$ cat config.mk
export PLATFORM = ihp-sg13g2
export DESIGN_NAME = addsub_rr_arbiter
export DESIGN_NICKNAME = d
export VERILOG_FILES = /design/src/rtl/addsub_arb_pkg.sv /design/src/rtl/addsub.sv /design/src/rtl/rr_arbiter.sv /design/src/rtl/addsub_rr_arbiter.sv
export SDC_FILE = /design/constraint.sdc
export NUM_CORES = 1
export LEC_CHECK = 0
export ABC_CLOCK_PERIOD_IN_PS = 2700
export BUFFER_PORTS_ARGS = -buffer_cell sg13g2_buf_2
export CORE_MARGIN = 20
export CORE_UTILIZATION = 35
export DETAILED_ROUTE_END_ITERATION = 10
export SYNTH_ARGS = -nofsm -noshare
export SYNTH_HDL_FRONTEND = slang
export SYNTH_SLANG_ARGS = --single-unit
$ cat constraint.sdc
create_clock -name clk_i -period 2.7 [get_ports clk_i]
set_input_delay 0.54 -clock clk_i [delete_from_list [all_inputs] [get_ports clk_i]]
set_output_delay 0.54 -clock clk_i [all_outputs]
set_load 0.01 [all_outputs]
$ cat src/rtl/addsub_arb_pkg.sv
// Shared types and the round-robin pick helper for the arbitrated adder/subtractor.
package addsub_arb_pkg;

    typedef enum logic [0:0] {
        IDLE = 1'b0,
        HOLD = 1'b1
    } state_t;

    localparam int NBIT_DEF = 10;
    localparam int NREQ_DEF = 4;
    localparam int RR_MAX   = 16;
    localparam int RR_IDW   = 4;

    typedef struct packed {
        logic              found;
        logic [RR_IDW-1:0] idx;
    } rr_pick_t;

    // First set bit of valid at or above pointer, wrapping modulo nreq.
    function automatic rr_pick_t rr_pick(input logic [RR_MAX-1:0] valid,
                                         input logic [RR_IDW-1:0] pointer,
                                         input int                nreq);
        rr_pick_t          res;
        logic [RR_IDW-1:0] cand;
        res.found = 1'b0;
        res.idx   = {RR_IDW{1'b0}};
        for (int i = 0; i < RR_MAX; i++) begin
            cand = RR_IDW'((int'(pointer) + i) % nreq);
            if ((i < nreq) && !res.found && valid[cand]) begin
                res.found = 1'b1;
                res.idx   = cand;
            end else begin
                res = res;
            end
        end
        return res;
    endfunction

endpackage

$ cat src/rtl/addsub.sv
// NBIT adder/subtractor: sum_o = a_i + b_i, or a_i - b_i (two's complement) when sub_i is set.
module addsub
    import addsub_arb_pkg::*;
#(
    parameter int NBIT = NBIT_DEF
) (
    input  logic [NBIT-1:0] a_i,
    input  logic [NBIT-1:0] b_i,
    input  logic            sub_i,
    output logic [NBIT-1:0] sum_o
);

    // Subtract by inverting b and injecting the carry-in.
    always_comb begin
        sum_o = a_i + (b_i ^ {NBIT{sub_i}}) + NBIT'(sub_i);
    end

endmodule

$ cat src/rtl/rr_arbiter.sv
// Combinational round-robin arbiter: one-hot grant and index of the first valid at/after the pointer.
module rr_arbiter
    import addsub_arb_pkg::*;
#(
    parameter int NREQ = NREQ_DEF,
    parameter int IDW  = $clog2(NREQ)
) (
    input  logic [NREQ-1:0] valid,
    input  logic [IDW-1:0]  pointer,
    output logic [NREQ-1:0] grant,
    output logic [IDW-1:0]  grant_idx,
    output logic            any_grant
);

    logic [RR_MAX-1:0] valid_ext_s;
    logic [RR_IDW-1:0] ptr_ext_s;
    rr_pick_t          pick_s;

    // Widen to the helper's fixed width, pick, then decode the grant.
    always_comb begin
        valid_ext_s = RR_MAX'(valid);
        ptr_ext_s   = RR_IDW'(pointer);
        pick_s      = rr_pick(valid_ext_s, ptr_ext_s, NREQ);
        grant_idx   = IDW'(pick_s.idx);
        any_grant   = pick_s.found;
        grant       = {NREQ{1'b0}};
        if (pick_s.found) begin
            grant[grant_idx] = 1'b1;
        end else begin
            grant = {NREQ{1'b0}};
        end
    end

endmodule

$ cat src/rtl/addsub_rr_arbiter.sv
// Shares one adder/subtractor among NREQ requesters via round-robin grant; one registered
// result slot returned on a valid/ready channel tagged with the requester index.
module addsub_rr_arbiter
    import addsub_arb_pkg::*;
#(
    parameter int NBIT = NBIT_DEF,
    parameter int NREQ = NREQ_DEF,
    parameter int IDW  = $clog2(NREQ)
) (
    input  logic                 clk_i,
    input  logic                 rst_i,
    input  logic [NREQ-1:0]      reqValid_i,
    output logic [NREQ-1:0]      reqReady_o,
    input  logic [NREQ*NBIT-1:0] reqFirst_i,
    input  logic [NREQ*NBIT-1:0] reqSecond_i,
    input  logic [NREQ-1:0]      reqSub_i,
    output logic                 resValid_o,
    input  logic                 resReady_i,
    output logic [NBIT-1:0]      resData_o,
    output logic [IDW-1:0]       resId_o
);

    state_t          state_r, state_s;
    logic [IDW-1:0]  ptr_r;
    logic [NBIT-1:0] res_data_r;
    logic [IDW-1:0]  res_id_r;
    logic            res_valid_r;

    logic [NREQ-1:0] grant_s;
    logic [IDW-1:0]  grant_idx_s;
    logic            any_grant_s;
    logic            slot_free_s;
    logic            accept_s;
    logic [NBIT-1:0] first_arr_s  [NREQ];
    logic [NBIT-1:0] second_arr_s [NREQ];
    logic [NBIT-1:0] first_s, second_s, sum_s;
    logic            sub_s;

    for (genvar k = 0; k < NREQ; k++) begin : g_unpack
        assign first_arr_s[k]  = reqFirst_i[k*NBIT +: NBIT];
        assign second_arr_s[k] = reqSecond_i[k*NBIT +: NBIT];
    end

    rr_arbiter #(
        .NREQ (NREQ),
        .IDW  (IDW)
    ) u_arb (
        .valid     (reqValid_i),
        .pointer   (ptr_r),
        .grant     (grant_s),
        .grant_idx (grant_idx_s),
        .any_grant (any_grant_s)
    );

    // The slot frees up in the same cycle the sink takes the held result.
    always_comb begin
        slot_free_s = (state_r == IDLE) || ((state_r == HOLD) && resReady_i);
        accept_s    = slot_free_s && any_grant_s && !rst_i;
        if (accept_s) begin
            reqReady_o = grant_s;
        end else begin
            reqReady_o = {NREQ{1'b0}};
        end
    end

    // Operand mux feeding the single shared arithmetic unit.
    always_comb begin
        first_s  = first_arr_s[grant_idx_s];
        second_s = second_arr_s[grant_idx_s];
        sub_s    = reqSub_i[grant_idx_s];
    end

    addsub #(
        .NBIT (NBIT)
    ) u_addsub (
        .a_i   (first_s),
        .b_i   (second_s),
        .sub_i (sub_s),
        .sum_o (sum_s)
    );

    // Next-state logic for the result slot.
    always_comb begin
        state_s = state_r;
        case (state_r)
            IDLE: begin
                if (accept_s) state_s = HOLD;
                else          state_s = IDLE;
            end
            HOLD: begin
                if (accept_s)        state_s = HOLD;
                else if (resReady_i) state_s = IDLE;
                else                 state_s = HOLD;
            end
            default: state_s = IDLE;
        endcase
    end

    // State, pointer and result registers; pointer moves only on accept.
    always_ff @(posedge clk_i) begin
        if (rst_i) begin
            state_r     <= IDLE;
            res_valid_r <= 1'b0;
            res_data_r  <= {NBIT{1'b0}};
            res_id_r    <= {IDW{1'b0}};
            ptr_r       <= {IDW{1'b0}};
        end else begin
            state_r     <= state_s;
            res_valid_r <= (state_s == HOLD);
            if (accept_s) begin
                res_data_r <= sum_s;
                res_id_r   <= grant_idx_s;
                if (grant_idx_s == IDW'(NREQ - 1)) ptr_r <= {IDW{1'b0}};
                else                               ptr_r <= grant_idx_s + IDW'(1);
            end
        end
    end

    assign resValid_o = res_valid_r;
    assign resData_o  = res_data_r;
    assign resId_o    = res_id_r;

endmodule

==> results of run 1 <==
-- layout by cell type (no fill, tap or decap), types with 2 or more instances in the layout --
| cell type | instances |
|---|---|
| sg13g2_or2_1 | 3 |
| sg13g2_buf_4 | 7 |
| sg13g2_nand2_1 | 8 |
| sg13g2_nand2_2 | 2 |
| sg13g2_o21ai_1 | 21 |
| sg13g2_nor2_1 | 24 |
| sg13g2_dfrbpq_1 | 15 |
| sg13g2_nor2b_2 | 3 |
| sg13g2_xnor2_1 | 27 |
| sg13g2_a221oi_1 | 5 |
| sg13g2_nand3_1 | 7 |
| sg13g2_and2_1 | 3 |
| sg13g2_or3_1 | 4 |
| sg13g2_buf_8 | 3 |
| sg13g2_xor2_1 | 2 |
| sg13g2_a21o_1 | 3 |
| sg13g2_a22oi_1 | 3 |
| sg13g2_nor2b_1 | 3 |
| sg13g2_nand3b_1 | 11 |
| sg13g2_mux4_1 | 25 |
| sg13g2_nor3_1 | 11 |
| sg13g2_inv_1 | 26 |
| sg13g2_nand4_1 | 2 |
| sg13g2_tiehi | 15 |
| sg13g2_buf_2 | 119 |
| sg13g2_nand2b_1 | 3 |
| sg13g2_a21oi_2 | 4 |
| sg13g2_a21oi_1 | 10 |
| sg13g2_buf_1 | 63 |
-- cell families (layout without fill, tap and decap cells) --
kind of cell,count (synthesis),after routing,share of synthesized area (%)
XOR/XNOR,29,29,11.2
flip-flops,15,15,19.6
AO/OA/AOI/OAI,47,47,12.6
AND/OR/NAND/NOR,90,90,22.9
multiplexers,26,26,25.9
buffers and inverters,38,219,7.51
other,1,15,0.194
-- repair_timing --
item / 4_1_cts / 5_1_grt
gates resized for setup: 1 / 12
hold buffers: 0 / 0
pin swaps: 0 / 17
setup buffers: 0 / 5
endpoints found under the setup margin: 1 / 5
-- registers in the layout (all words and copies together) (netlist names) --
name        cells
resId_o         2
ptr_r           2
resData_o      10
resValid_o      1
-- path summary, 6_finish.rpt --
check | cells past startpoint | slack, ns | to
worst max-delay path | 21 | -0.02 | resData_o[9]
worst min-delay path | 2 | 0.29 | resData_o[5]
worst max register to register | 19 | 0.18 | resData_o[9]
worst min register to register | 2 | 0.29 | resData_o[5]
-- area by class of cell --
type / count / area (sq um) / area share (%)
clock buffers: 5 / 72.6 / 1.32
multi-input cells: 192 / 2750 / 50.1
tie cells: 15 / 109 / 1.98
clock inverters: 1 / 5.44 / 0.0991
inverters: 25 / 136 / 2.48
flip-flops and latches: 15 / 735 / 13.4
repair buffers: 188 / 1680 / 30.6
-- per-layer routing --
| layer | GRT usage [%] | wire, um |
|---|---|---|
| Metal2 | 17.3 | 5930 |
| Metal3 | 9.97 | 4220 |
| Metal4 | 0.0230 | 274 |
| Metal5 | 0 | 0 |
-- power groups by stage --
stage | Sequential (mW) | Clock [mW] | Combinational (mW)
2_1_floorplan | 0.419 | 0 | 0.529
4_1_cts | 0.407 | 0.130 | 0.818
3_5_place_dp | 0.410 | 0 | 0.815
6_report | 0.405 | 0.126 | 0.856
3_3_place_gp | 0.410 | 0 | 0.799
5_1_grt | 0.410 | 0.137 | 0.932
-- worst min-delay path, cell delays in order (launching register included) --
cell and delay [ns]:
sg13g2_dfrbpq_1 0.18, sg13g2_nand3b_1 0.05, sg13g2_o21ai_1 0.04
==> flow_summary.rst, run 1 <==
.. list-table::
   :header-rows: 1

   * - Metric
     - Value
   * - Number of design-rule violations left by the first detailed-router iteration
     - between 100 and 150
   * - Post-synthesis cell type count
     - 34
   * - Fin Setup TNS
     - -0.0282 ns
   * - Top_reg_cell synth
     - sg13g2_dfrbpq_1
   * - Reg-to-reg critical path startpoint
     - ptr_r[1]
   * - Dominant cell by count in the synthesized netlist
     - sg13g2_xnor2_1
   * - Antenna violation net count after detailed routing
     - 0
   * - Fin. Hold Viols
     - 0
   * - Internal cell power
     - 0.903 mW
   * - Syn Std Cell Area
     - approximately 3700 sq um
   * - Post-route worst hold slack
     - between 0.2 and 0.3 ns
   * - Max-slew headroom
     - ~90%
   * - Worst-case vdd ir drop
     - between 2 and 3 mV
   * - TritonCTS clock tree
     - built
   * - Pwr Density
     - around 250 nW/um^2
   * - First drt pass iteration count
     - 4
   * - Source of the worst hold timing path
     - resData_o[5]
   * - Final instance area
     - ~5500 sq um
   * - Master cell of the clock root buffer
     - sg13g2_buf_4
   * - Via density
     - 5.42
   * - Count of standard-cell rows
     - 26
   * - Pins over their fanout limit
     - 0
   * - Average cell area after synthesis
     - between 15 and 20 sq um
   * - Worst setup slack after placement
     - -0.206 ns
   * - Setup Viol. Count Final
     - 2
   * - Initial cell density of the core
     - a little under two fifths
   * - Tap cell instance count
     - 0
   * - Part of the cycle the worst path needs
     - 101%
   * - Clock tree buffer depth
     - 2
   * - Top achievable clock speed
     - 367 MHz
   * - Count of input and output buffers
     - roughly 110
   * - Post-synthesis to final-layout area growth
     - 46.7%
   * - Portion of synthesized cell area occupied by the leading cell type
     - about a quarter
   * - Count of maximum capacitance violations
     - 0
   * - Maximum level of the CTS H-tree
     - 2
   * - Total half-perimeter wirelength after legalization and detailed placement
     - ~9000 um
   * - Routed length per instance
     - 23.6 um
   * - Critical path data arrival time
     - ~2.8 ns
   * - Crit path required time
     - 2.76 ns
   * - Worst slew pin tran
     - 0.250 ns
   * - Post-synthesis sequential element count
     - 15
   * - Antenna cell count
     - 0
   * - Placed Cells incl. Taps
     - 430
   * - Layout Utilization
     - 54.2%
   * - Wire length of the first global-routing pass
     - about 15,000 um
   * - Switching component of the power
     - between 0.4 and 0.5 mW
   * - Skew final
     - approximately 0.0085 ns
   * - Fill cell total of the finished layout
     - between 600 and 700
   * - Number of remaining DRC errors
     - 0
   * - Routability congestion estimate from global placement
     - slightly above 0.6
   * - PnR Total Power
     - about 1.4 mW
   * - Number of cells produced by synthesis
     - 246
   * - Tmin final
     - between 2 and 3 ns
   * - Critical Path Start Type
     - input pin
   * - Min setup slack post-route
     - -0.0239 ns
   * - Core ar.
     - between 10,000 and 15,000 sq um
   * - Combined buffer and inverter count along the critical path
     - 7
   * - Family of cells with the greatest summed delay on the critical path
     - simple AND/OR/NAND/NOR gates
   * - Sequential power share
     - between 20% and 30%
   * - Wirelength, routed
     - about 10,000 um
   * - Cell accounting for the most synthesized area
     - sg13g2_mux4_1
   * - Number of global-route vias before repair
     - 2,379
   * - Initial antenna violation count
     - 0
   * - Clock sink count
     - 15
   * - Maximum number of pins on one net before global-route repair
     - 9
   * - Pins over their slew limit
     - 0
   * - Violated checks
     - setup timing
   * - Total number of nets in the final design
     - 533
   * - Switching share of power
     - 34.9%
   * - Setup repair after global routing missed its margin
     - true
   * - Combinational cell fraction of total power
     - between 60% and 70%
   * - Ranking of synthesized cells by area
     - sg13g2_mux4_1 (25%), sg13g2_dfrbpq_1 (20%), sg13g2_xnor2_1 (10%)
   * - Most frequent cells after synthesis
     - sg13g2_xnor2_1 (27), sg13g2_inv_1 (25), sg13g2_mux4_1 (25), sg13g2_nor2_1 (25), sg13g2_o21ai_1 (21)
   * - Critical Path Max Stage Delay
     - 0.23 ns
   * - Ordered list of cells on the worst path
     - buf_16 > buf_8 > nand2_2 > a221oi_1 > nor2b_2 > buf_8 > mux4_1 > buf_2 > buf_2 > nand2b_1 > a22oi_1 > o21ai_1 > a221oi_1 > buf_2 > nand2_2 > or3_1 > buf_1 > a221oi_1 > nor3_1 > or3_1 > nand3_1
   * - Outcome
     - finished, violations left
   * - Critical path's slowest cell
     - sg13g2_mux4_1
   * - Die outline area
     - 20,600 sq um
   * - Timing startpoint of the critical path
     - reqValid_i[0]
   * - Proportion of layout cells with a drive suffix above 1
     - 32.4%
   * - Overall die height
     - ~140 um
   * - Clock-pin transition on the worst setup and hold timing paths
     - roughly 0.03 ns
   * - Tightest Hold Check Type
     - flop to flop
   * - Type of element capturing the critical path
     - flop
   * - Via count
     - around 2.4k
   * - Die W
     - about 140 um
   * - Number of top-level pins
     - 108
   * - Sequential fraction of the synthesis area
     - between 10% and 20%
   * - Total clock buffers created by CTS
     - 5
   * - Static power due to leakage
     - 316 nW
   * - Clk Latency, worst-skew pair
     - roughly 0.19 ns
   * - GR Util All Layers
     - under 10%
   * - Cell Count, Final, Fillers Out
     - ~440
   * - Kind of critical path
     - input pin to flop
   * - Clock share of power
     - a little over 9%
   * - Total congestion overflow
     - 0
   * - Cell area reported after detailed placement
     - approximately 5300 sq um
   * - Biggest fanout along the worst timing path
     - 6
   * - YS warnings
     - 1
Note: power is estimated with default switching activity, not from simulation.
==> run 2, diff against run 1 <==
Settings changed: ABC_AREA set to 1, CTS_BUF_LIST set to sg13g2_buf_8, SKIP_LAST_GASP set to 1.
==> run 2 against run 1 <==
Against the previous run:
- cell count up 6.8%
- global-route usage up 0.16 points
- non-clock buffer count down 37
- fmax up 4.2%
- sequential share of layout area up 1.1 points
- largest cell class unchanged
- highest routed layer unchanged
- the run now ends clean
- worst setup slack better by 0.11 ns
==> flow_summary.rst, run 2 <==
.. list-table::
   :header-rows: 1

   * - Metric
     - Value
   * - Outcome
     - completed
   * - Number of top-level pins
     - between 100 and 150
   * - Skew final
     - 0.00168 ns
   * - Max-slew headroom
     - between 90 and 100%
   * - Die W
     - ~140 um
   * - Cell accounting for the most synthesized area
     - sg13g2_dfrbpq_1
   * - Portion of synthesized cell area occupied by the leading cell type
     - a little over a fifth
   * - Master cell of the clock root buffer
     - sg13g2_buf_8
   * - Timing startpoint of the critical path
     - reqValid_i[2]
   * - Number of cells produced by synthesis
     - 311
   * - Kind of critical path
     - input pin to flop
   * - Antenna violation net count after detailed routing
     - 0
   * - Count of input and output buffers
     - 107
   * - Commonest non-fill, non-tap cell in the layout
     - sg13g2_buf_2
   * - Clock sink count
     - 15
   * - Antenna cell count
     - 0
   * - Tap cell instance count
     - 0
   * - Die outline area
     - around 19,000 sq um
   * - Post-synthesis to final-layout area growth
     - 49.5%
   * - Routed length per instance
     - between 20 and 25 um
   * - Critical path's slowest cell
     - sg13g2_o21ai_1
   * - Maximum level of the CTS H-tree
     - 2
   * - Number of remaining DRC errors
     - 0
   * - Fill cell total of the finished layout
     - between 600 and 700
   * - Initial antenna violation count
     - 0
   * - Post-synthesis cell type count
     - 24
   * - Crit path required time
     - about 2.7 ns
   * - Dominant cell by count in the synthesized netlist
     - sg13g2_nand2_1
   * - Flip-flop count of the largest register after layout
     - 10
   * - Wirelength, routed
     - ~9800 um
   * - Top achievable clock speed
     - about 380 MHz
   * - Tightest Hold Check Type
     - flop to flop
   * - Source of the worst hold timing path
     - resId_o[1]
   * - Worst path most repeated cell
     - sg13g2_nand2_2
   * - Total half-perimeter wirelength after legalization and detailed placement
     - 8310 um
   * - Critical Path Max Stage Delay
     - 0.14 ns
   * - Number of global-route vias before repair
     - between 2k and 2.5k
   * - Cts hold-fix bufs
     - 0
   * - Critical Path Start Type
     - input pin
   * - Setup repair after global routing missed its margin
     - true
   * - Maximum number of pins on one net before global-route repair
     - 9
   * - Fin. Hold Viols
     - 0
   * - Sequential fraction of the synthesis area
     - between 20% and 30%
   * - Setup Viol. Count Final
     - 0
   * - Total congestion overflow
     - 0
   * - GR Util All Layers
     - under 10%
   * - Wire length of the first global-routing pass
     - 14,800 um
   * - Count of standard-cell rows
     - 25
   * - Overall die height
     - 139 um
   * - Clock-pin transition on the worst setup and hold timing paths
     - 0.02 ns
   * - Average cell area after synthesis
     - 10.9 sq um
   * - Clock tree buffer depth
     - 2
   * - First drt pass iteration count
     - 4
   * - Sequential cell area
     - about 730 sq um
   * - Pins over their fanout limit
     - 0
   * - Count of maximum capacitance violations
     - 0
   * - Top_reg_cell synth
     - sg13g2_dfrbpq_1
   * - Total clock buffers created by CTS
     - 5
   * - Post-synthesis sequential element count
     - 15
   * - Reg-to-reg critical path startpoint
     - ptr_r[0]
   * - Biggest fanout along the worst timing path
     - 6
   * - Total area of multi-input combinational cells
     - around 2500 sq um
   * - Part of the cycle the worst path needs
     - between 90% and 100%
   * - Clk Latency, worst-skew pair
     - about 0.14 ns
   * - Core ar.
     - slightly above 9000 sq um
   * - Syn Std Cell Area
     - roughly 3400 sq um
   * - Via count
     - between 2k and 2.5k
   * - Most frequent cells after synthesis
     - sg13g2_nand2_1 (88), sg13g2_a21oi_1 (31), sg13g2_a22oi_1 (27)
   * - Top library cells by usage in the layout, fill and taps aside
     - sg13g2_buf_2 (110), sg13g2_nand2_1 (62), sg13g2_nand2_2 (43)
   * - Type of element capturing the critical path
     - flop
   * - TritonCTS clock tree
     - built
   * - Worst slew pin tran
     - ~0.2 ns
   * - Critical path data arrival time
     - 2.63 ns
   * - Routability congestion estimate from global placement
     - around 0.60
   * - Total number of nets in the final design
     - ~560
   * - YS warnings
     - 1
   * - Proportion of layout cells with a drive suffix above 1
     - 40.8%
   * - Number of design-rule violations left by the first detailed-router iteration
     - between 100 and 150
   * - Fin Setup TNS
     - 0 ns
   * - Initial cell density of the core
     - ~37%
   * - Tmin final
     - between 2 and 3 ns
   * - Pins over their slew limit
     - 0
   * - Via density
     - roughly 5
   * - Ranking of synthesized cells by area
     - sg13g2_dfrbpq_1 (22%), sg13g2_nand2_1 (19%), sg13g2_a22oi_1 (8.6%)
run 2: critical path, delay by kind of cell:
kind | cells | cell delay (ns)
compound gates | 4 | 0.36
simple gates | 24 | 1.37
buf+inv | 5 | 0.36
run 2: path summary, 6_finish.rpt:
check / endpoint / slack (ns) / depth (start not counted)
worst max-delay path: resData_o[9] / 0.09 / 33
worst min-delay path: resId_o[1] / 0.30 / 2
worst max register to register: resData_o[9] / 0.12 / 32
worst min register to register: resId_o[1] / 0.30 / 2
run 2: stage by stage:
| stage | cell area (sq um) | utilization [%] | instances | hold slack (ns) | setup WS (ns) |
|---|---|---|---|---|---|
| 4_1_cts | 4780 | 51.4 | 461 | 0.305 | 0.00718 |
| 5_1_grt | 5080 | 54.7 | 471 | 0.323 | -0.113 |
| 2_1_floorplan | 3500 | - | 325 | 0.303 | 0.155 |
| 3_3_place_gp | 4650 | 50.0 | 455 | 0.292 | -0.0551 |
| 6_report | 5080 | 54.7 | 471 | 0.298 | 0.0850 |
| 3_5_place_dp | 4650 | 50.0 | 455 | 0.298 | -0.127 |
run 2: what timing repair did:
action	in CTS	in global routing
gates resized for setup	0	52
hold endpoints to repair	0	0
setup endpoints to repair	0	4
setup buffers	0	10
run 2: cells by family after synthesis:
| group | Yosys count | share of synthesized area [%] |
|---|---|---|
| simple gates | 169 | 40.6 |
| compound gates | 66 | 19.3 |
| buf+inv | 35 | 7.53 |
| xor+xnor | 25 | 10.7 |
| flops | 15 | 21.6 |
| other cells | 1 | 0.214 |
run 2: area by class of cell:
type	count	share of cell area [%]
clock inverter	1	0.107
multi-input combinational	260	50.0
timing repair buffer	151	28.1
inverter	24	2.89
tie	15	2.14
sequential	15	14.5
clock buffer	5	2.32
run 2: metal layers:
metal,up-vias,GRT usage [%],wire (um)
Metal1,1339,-,-
Metal2,1003,16.4,5250
Metal5,-,0,0
Metal3,16,11.3,4460
Metal4,0,0,87
Power of run 2 is not shown: default switching activity piles up to over one toggle a cycle in this logic, so the estimate is an artifact.
==> run 3, diff against run 2 <==
Settings changed: SYNTH_HIERARCHICAL set to 1.
==> run 3 against run 2 <==
Against the previous run:
- area after synthesis is 9.8% higher
- die area is 6.9% higher
- count of clock-buffer cells in the layout stayed put
- worst setup slack hardly changed
- sequential share of layout area is 0.78 points lower
- cell count is 3.0% higher
- fmax hardly changed
- core utilization is 1.4 points lower
- register-to-register slack better by 0.02 ns
- worst hold slack worse by 0.0030 ns
- global-route usage hardly changed
- critical endpoint unchanged
==> flow_summary.rst, run 3 <==
.. list-table::
   :header-rows: 1

   * - Metric
     - Value
   * - Wire length of the first global-routing pass
     - around 16,000 um
   * - Type of element capturing the critical path
     - flop
   * - Setup Viol. Count Final
     - 0
   * - Initial cell density of the core
     - around 37%
   * - Sequential fraction of the synthesis area
     - between 10% and 20%
   * - Total congestion overflow
     - 0
   * - Max-slew headroom
     - 91.7%
   * - Total clock buffers created by CTS
     - 5
   * - Number of top-level pins
     - approximately 110
   * - Ranking of synthesized cells by area
     - sg13g2_dfrbpq_1 (20%), sg13g2_nand2_1 (13%), sg13g2_nand2_2 (13%)
   * - Die outline area
     - 20,500 sq um
   * - Overall die height
     - roughly 140 um
   * - Biggest fanout along the worst timing path
     - 5
   * - Skew final
     - 0.000982 ns
   * - Top library cells by usage in the layout, fill and taps aside
     - sg13g2_buf_2 (113), sg13g2_nand2_1 (57), sg13g2_nand2_2 (57)
   * - Top achievable clock speed
     - between 300 and 400 MHz
   * - Proportion of layout cells with a drive suffix above 1
     - between 40% and 50%
   * - Outcome
     - completed
   * - Maximum level of the CTS H-tree
     - 2
   * - GR Util All Layers
     - under 10%
   * - Via count
     - 2,430
   * - Kind of critical path
     - input pin to flop
   * - Post-synthesis cell type count
     - 26
   * - Fin. Hold Viols
     - 0
   * - Critical Path Max Stage Delay
     - 0.13 ns
   * - Count of input and output buffers
     - between 100 and 150
   * - Pins over their slew limit
     - 0
   * - Post-synthesis sequential element count
     - 15
   * - Post-synthesis to final-layout area growth
     - 43.9%
   * - Count of maximum capacitance violations
     - 0
   * - Part of the cycle the worst path needs
     - between 90% and 100%
   * - Tmin final
     - approximately 2.6 ns
   * - Core ar.
     - around 10,000 sq um
   * - Number of remaining DRC errors
     - 0
   * - Wirelength, routed
     - around 10,000 um
   * - Clock tree buffer depth
     - 2
   * - Dominant cell by count in the synthesized netlist
     - sg13g2_nand2_1
   * - Family of cells with the greatest summed delay on the critical path
     - simple AND/OR/NAND/NOR gates
   * - Die W
     - around 140 um
   * - Critical Path Start Type
     - input pin
   * - TritonCTS clock tree
     - built
   * - Number of global-route vias before repair
     - about 2.6k
   * - Maximum number of pins on one net before global-route repair
     - 9
   * - Total half-perimeter wirelength after legalization and detailed placement
     - slightly below 9000 um
   * - Flip-flop count of the largest register after layout
     - 10
   * - Number of design-rule violations left by the first detailed-router iteration
     - a little under 90
   * - Critical path data arrival time
     - about 2.6 ns
   * - Master cell of the clock root buffer
     - sg13g2_buf_8
   * - Pins over their fanout limit
     - 0
   * - Cell accounting for the most synthesized area
     - sg13g2_dfrbpq_1
   * - Number of cells produced by synthesis
     - 312
   * - Total number of nets in the final design
     - just under 600
   * - Via density
     - ~5.0
   * - Routed length per instance
     - 21.4 um
   * - Routability congestion estimate from global placement
     - around 0.63
   * - YS warnings
     - 5
   * - Average cell area after synthesis
     - 12.0 sq um
   * - Top_reg_cell synth
     - sg13g2_dfrbpq_1
   * - First drt pass iteration count
     - 4
   * - Cts hold-fix bufs
     - 0
   * - Critical path's slowest cell
     - sg13g2_o21ai_1
   * - Cell area reported after detailed placement
     - around 5000 sq um
   * - Final instance area
     - around 5400 sq um
   * - Combined buffer and inverter count along the critical path
     - 6
   * - Syn Std Cell Area
     - between 3000 and 4000 sq um
   * - Post-route worst hold slack
     - a little under 0.3 ns
   * - Clock sink count
     - 15
   * - Worst slew pin tran
     - around 0.21 ns
   * - Clk Latency, worst-skew pair
     - 0.14 ns
   * - Commonest non-fill, non-tap cell in the layout
     - sg13g2_buf_2
   * - Tap cell instance count
     - 0
   * - Portion of synthesized cell area occupied by the leading cell type
     - roughly a fifth
   * - Worst path most repeated cell
     - sg13g2_nand2_2
   * - Tightest Hold Check Type
     - flop to flop
   * - Setup repair after global routing missed its margin
     - true
   * - Initial antenna violation count
     - 0
   * - Clock-pin transition on the worst setup and hold timing paths
     - 0.02 ns
   * - Antenna cell count
     - 0
   * - Count of standard-cell rows
     - 26
   * - Antenna violation net count after detailed routing
     - 0
   * - Most frequent cells after synthesis
     - sg13g2_nand2_1 (69), sg13g2_a21oi_1 (45), sg13g2_nand2_2 (45)
   * - Crit path required time
     - 2.72 ns
[run 3: changes by cell type after synthesis, moves of 6 or more]
| cell | previous run | this run |
|---|---|---|
| sg13g2_a22oi_1 | 27 | 21 |
| sg13g2_inv_1 | 23 | 15 |
| sg13g2_a21oi_1 | 31 | 45 |
| sg13g2_xor2_1 | 5 | 22 |
| sg13g2_nor2_1 | 24 | 13 |
| sg13g2_xnor2_1 | 20 | 7 |
| sg13g2_nand2_1 | 88 | 69 |
| sg13g2_nand2_2 | 17 | 45 |
[run 3: worst reg2reg max path, delay by kind of cell (launching register included)]
family | cells | stage delay, ns
DFF | 1 | 0.25
and+or+nand+nor | 24 | 1.27
buffers and inverters | 6 | 0.45
AOI/OAI and AO/OA | 4 | 0.47
[run 3: cells by family after synthesis]
group	count (synthesis)	synth area share, %
AO/OA/AOI/OAI	71	18.5
XOR/XNOR	29	11.3
buffers and inverters	41	13.8
flip-flops	15	19.7
other	1	0.194
AND/OR/NAND/NOR	155	36.5
[run 3: repair_timing]
action	CTS	global route
gates cloned	0	0
setup endpoints to repair	2	4
setup buffers	2	8
pin swaps	2	20
gates resized for setup	2	34
[run 3: path summary, 6_finish.rpt]
path            startpoint            to  slack, ns  cells past startpoint
max          reqValid_i[0]  resData_o[9]       0.09                     34
min           resData_o[4]  resData_o[4]       0.30                      2
max reg2reg       ptr_r[0]  resData_o[9]       0.14                     34
min reg2reg   resData_o[4]  resData_o[4]       0.30                      2
[run 3: metrics by stage]
step	utilization, %	TNS [ns]	worst slack (ns)	instances
after floorplan	-	-0.0169	-0.0169	326
after global placement	49.1	-0.103	-0.0550	469
after detailed placement	49.1	-0.494	-0.192	469
after CTS	50.5	0	0.0150	477
after global routing	53.2	-0.251	-0.130	485
final	53.2	0	0.0853	485
[run 3: cell type report]
| type | instances | area, sq um |
|---|---|---|
| timing repair buffer | 172 | 1660 |
| fill | 637 | 4720 |
| multi-input combinational | 255 | 2560 |
| clock inverter | 1 | 5.44 |
| sequential | 15 | 735 |
| inverter | 22 | 192 |
| clock buffer | 5 | 118 |
| tie | 15 | 109 |
[run 3: per-layer routing]
metal	routed length (um)	vias up	global-route usage, %
Metal3	5380	27	12.9
Metal2	4870	1044	14.4
Metal4	116	0	0
Metal5	0	-	0
Metal1	-	1359	-
Power of run 3 is left out for the same reason.
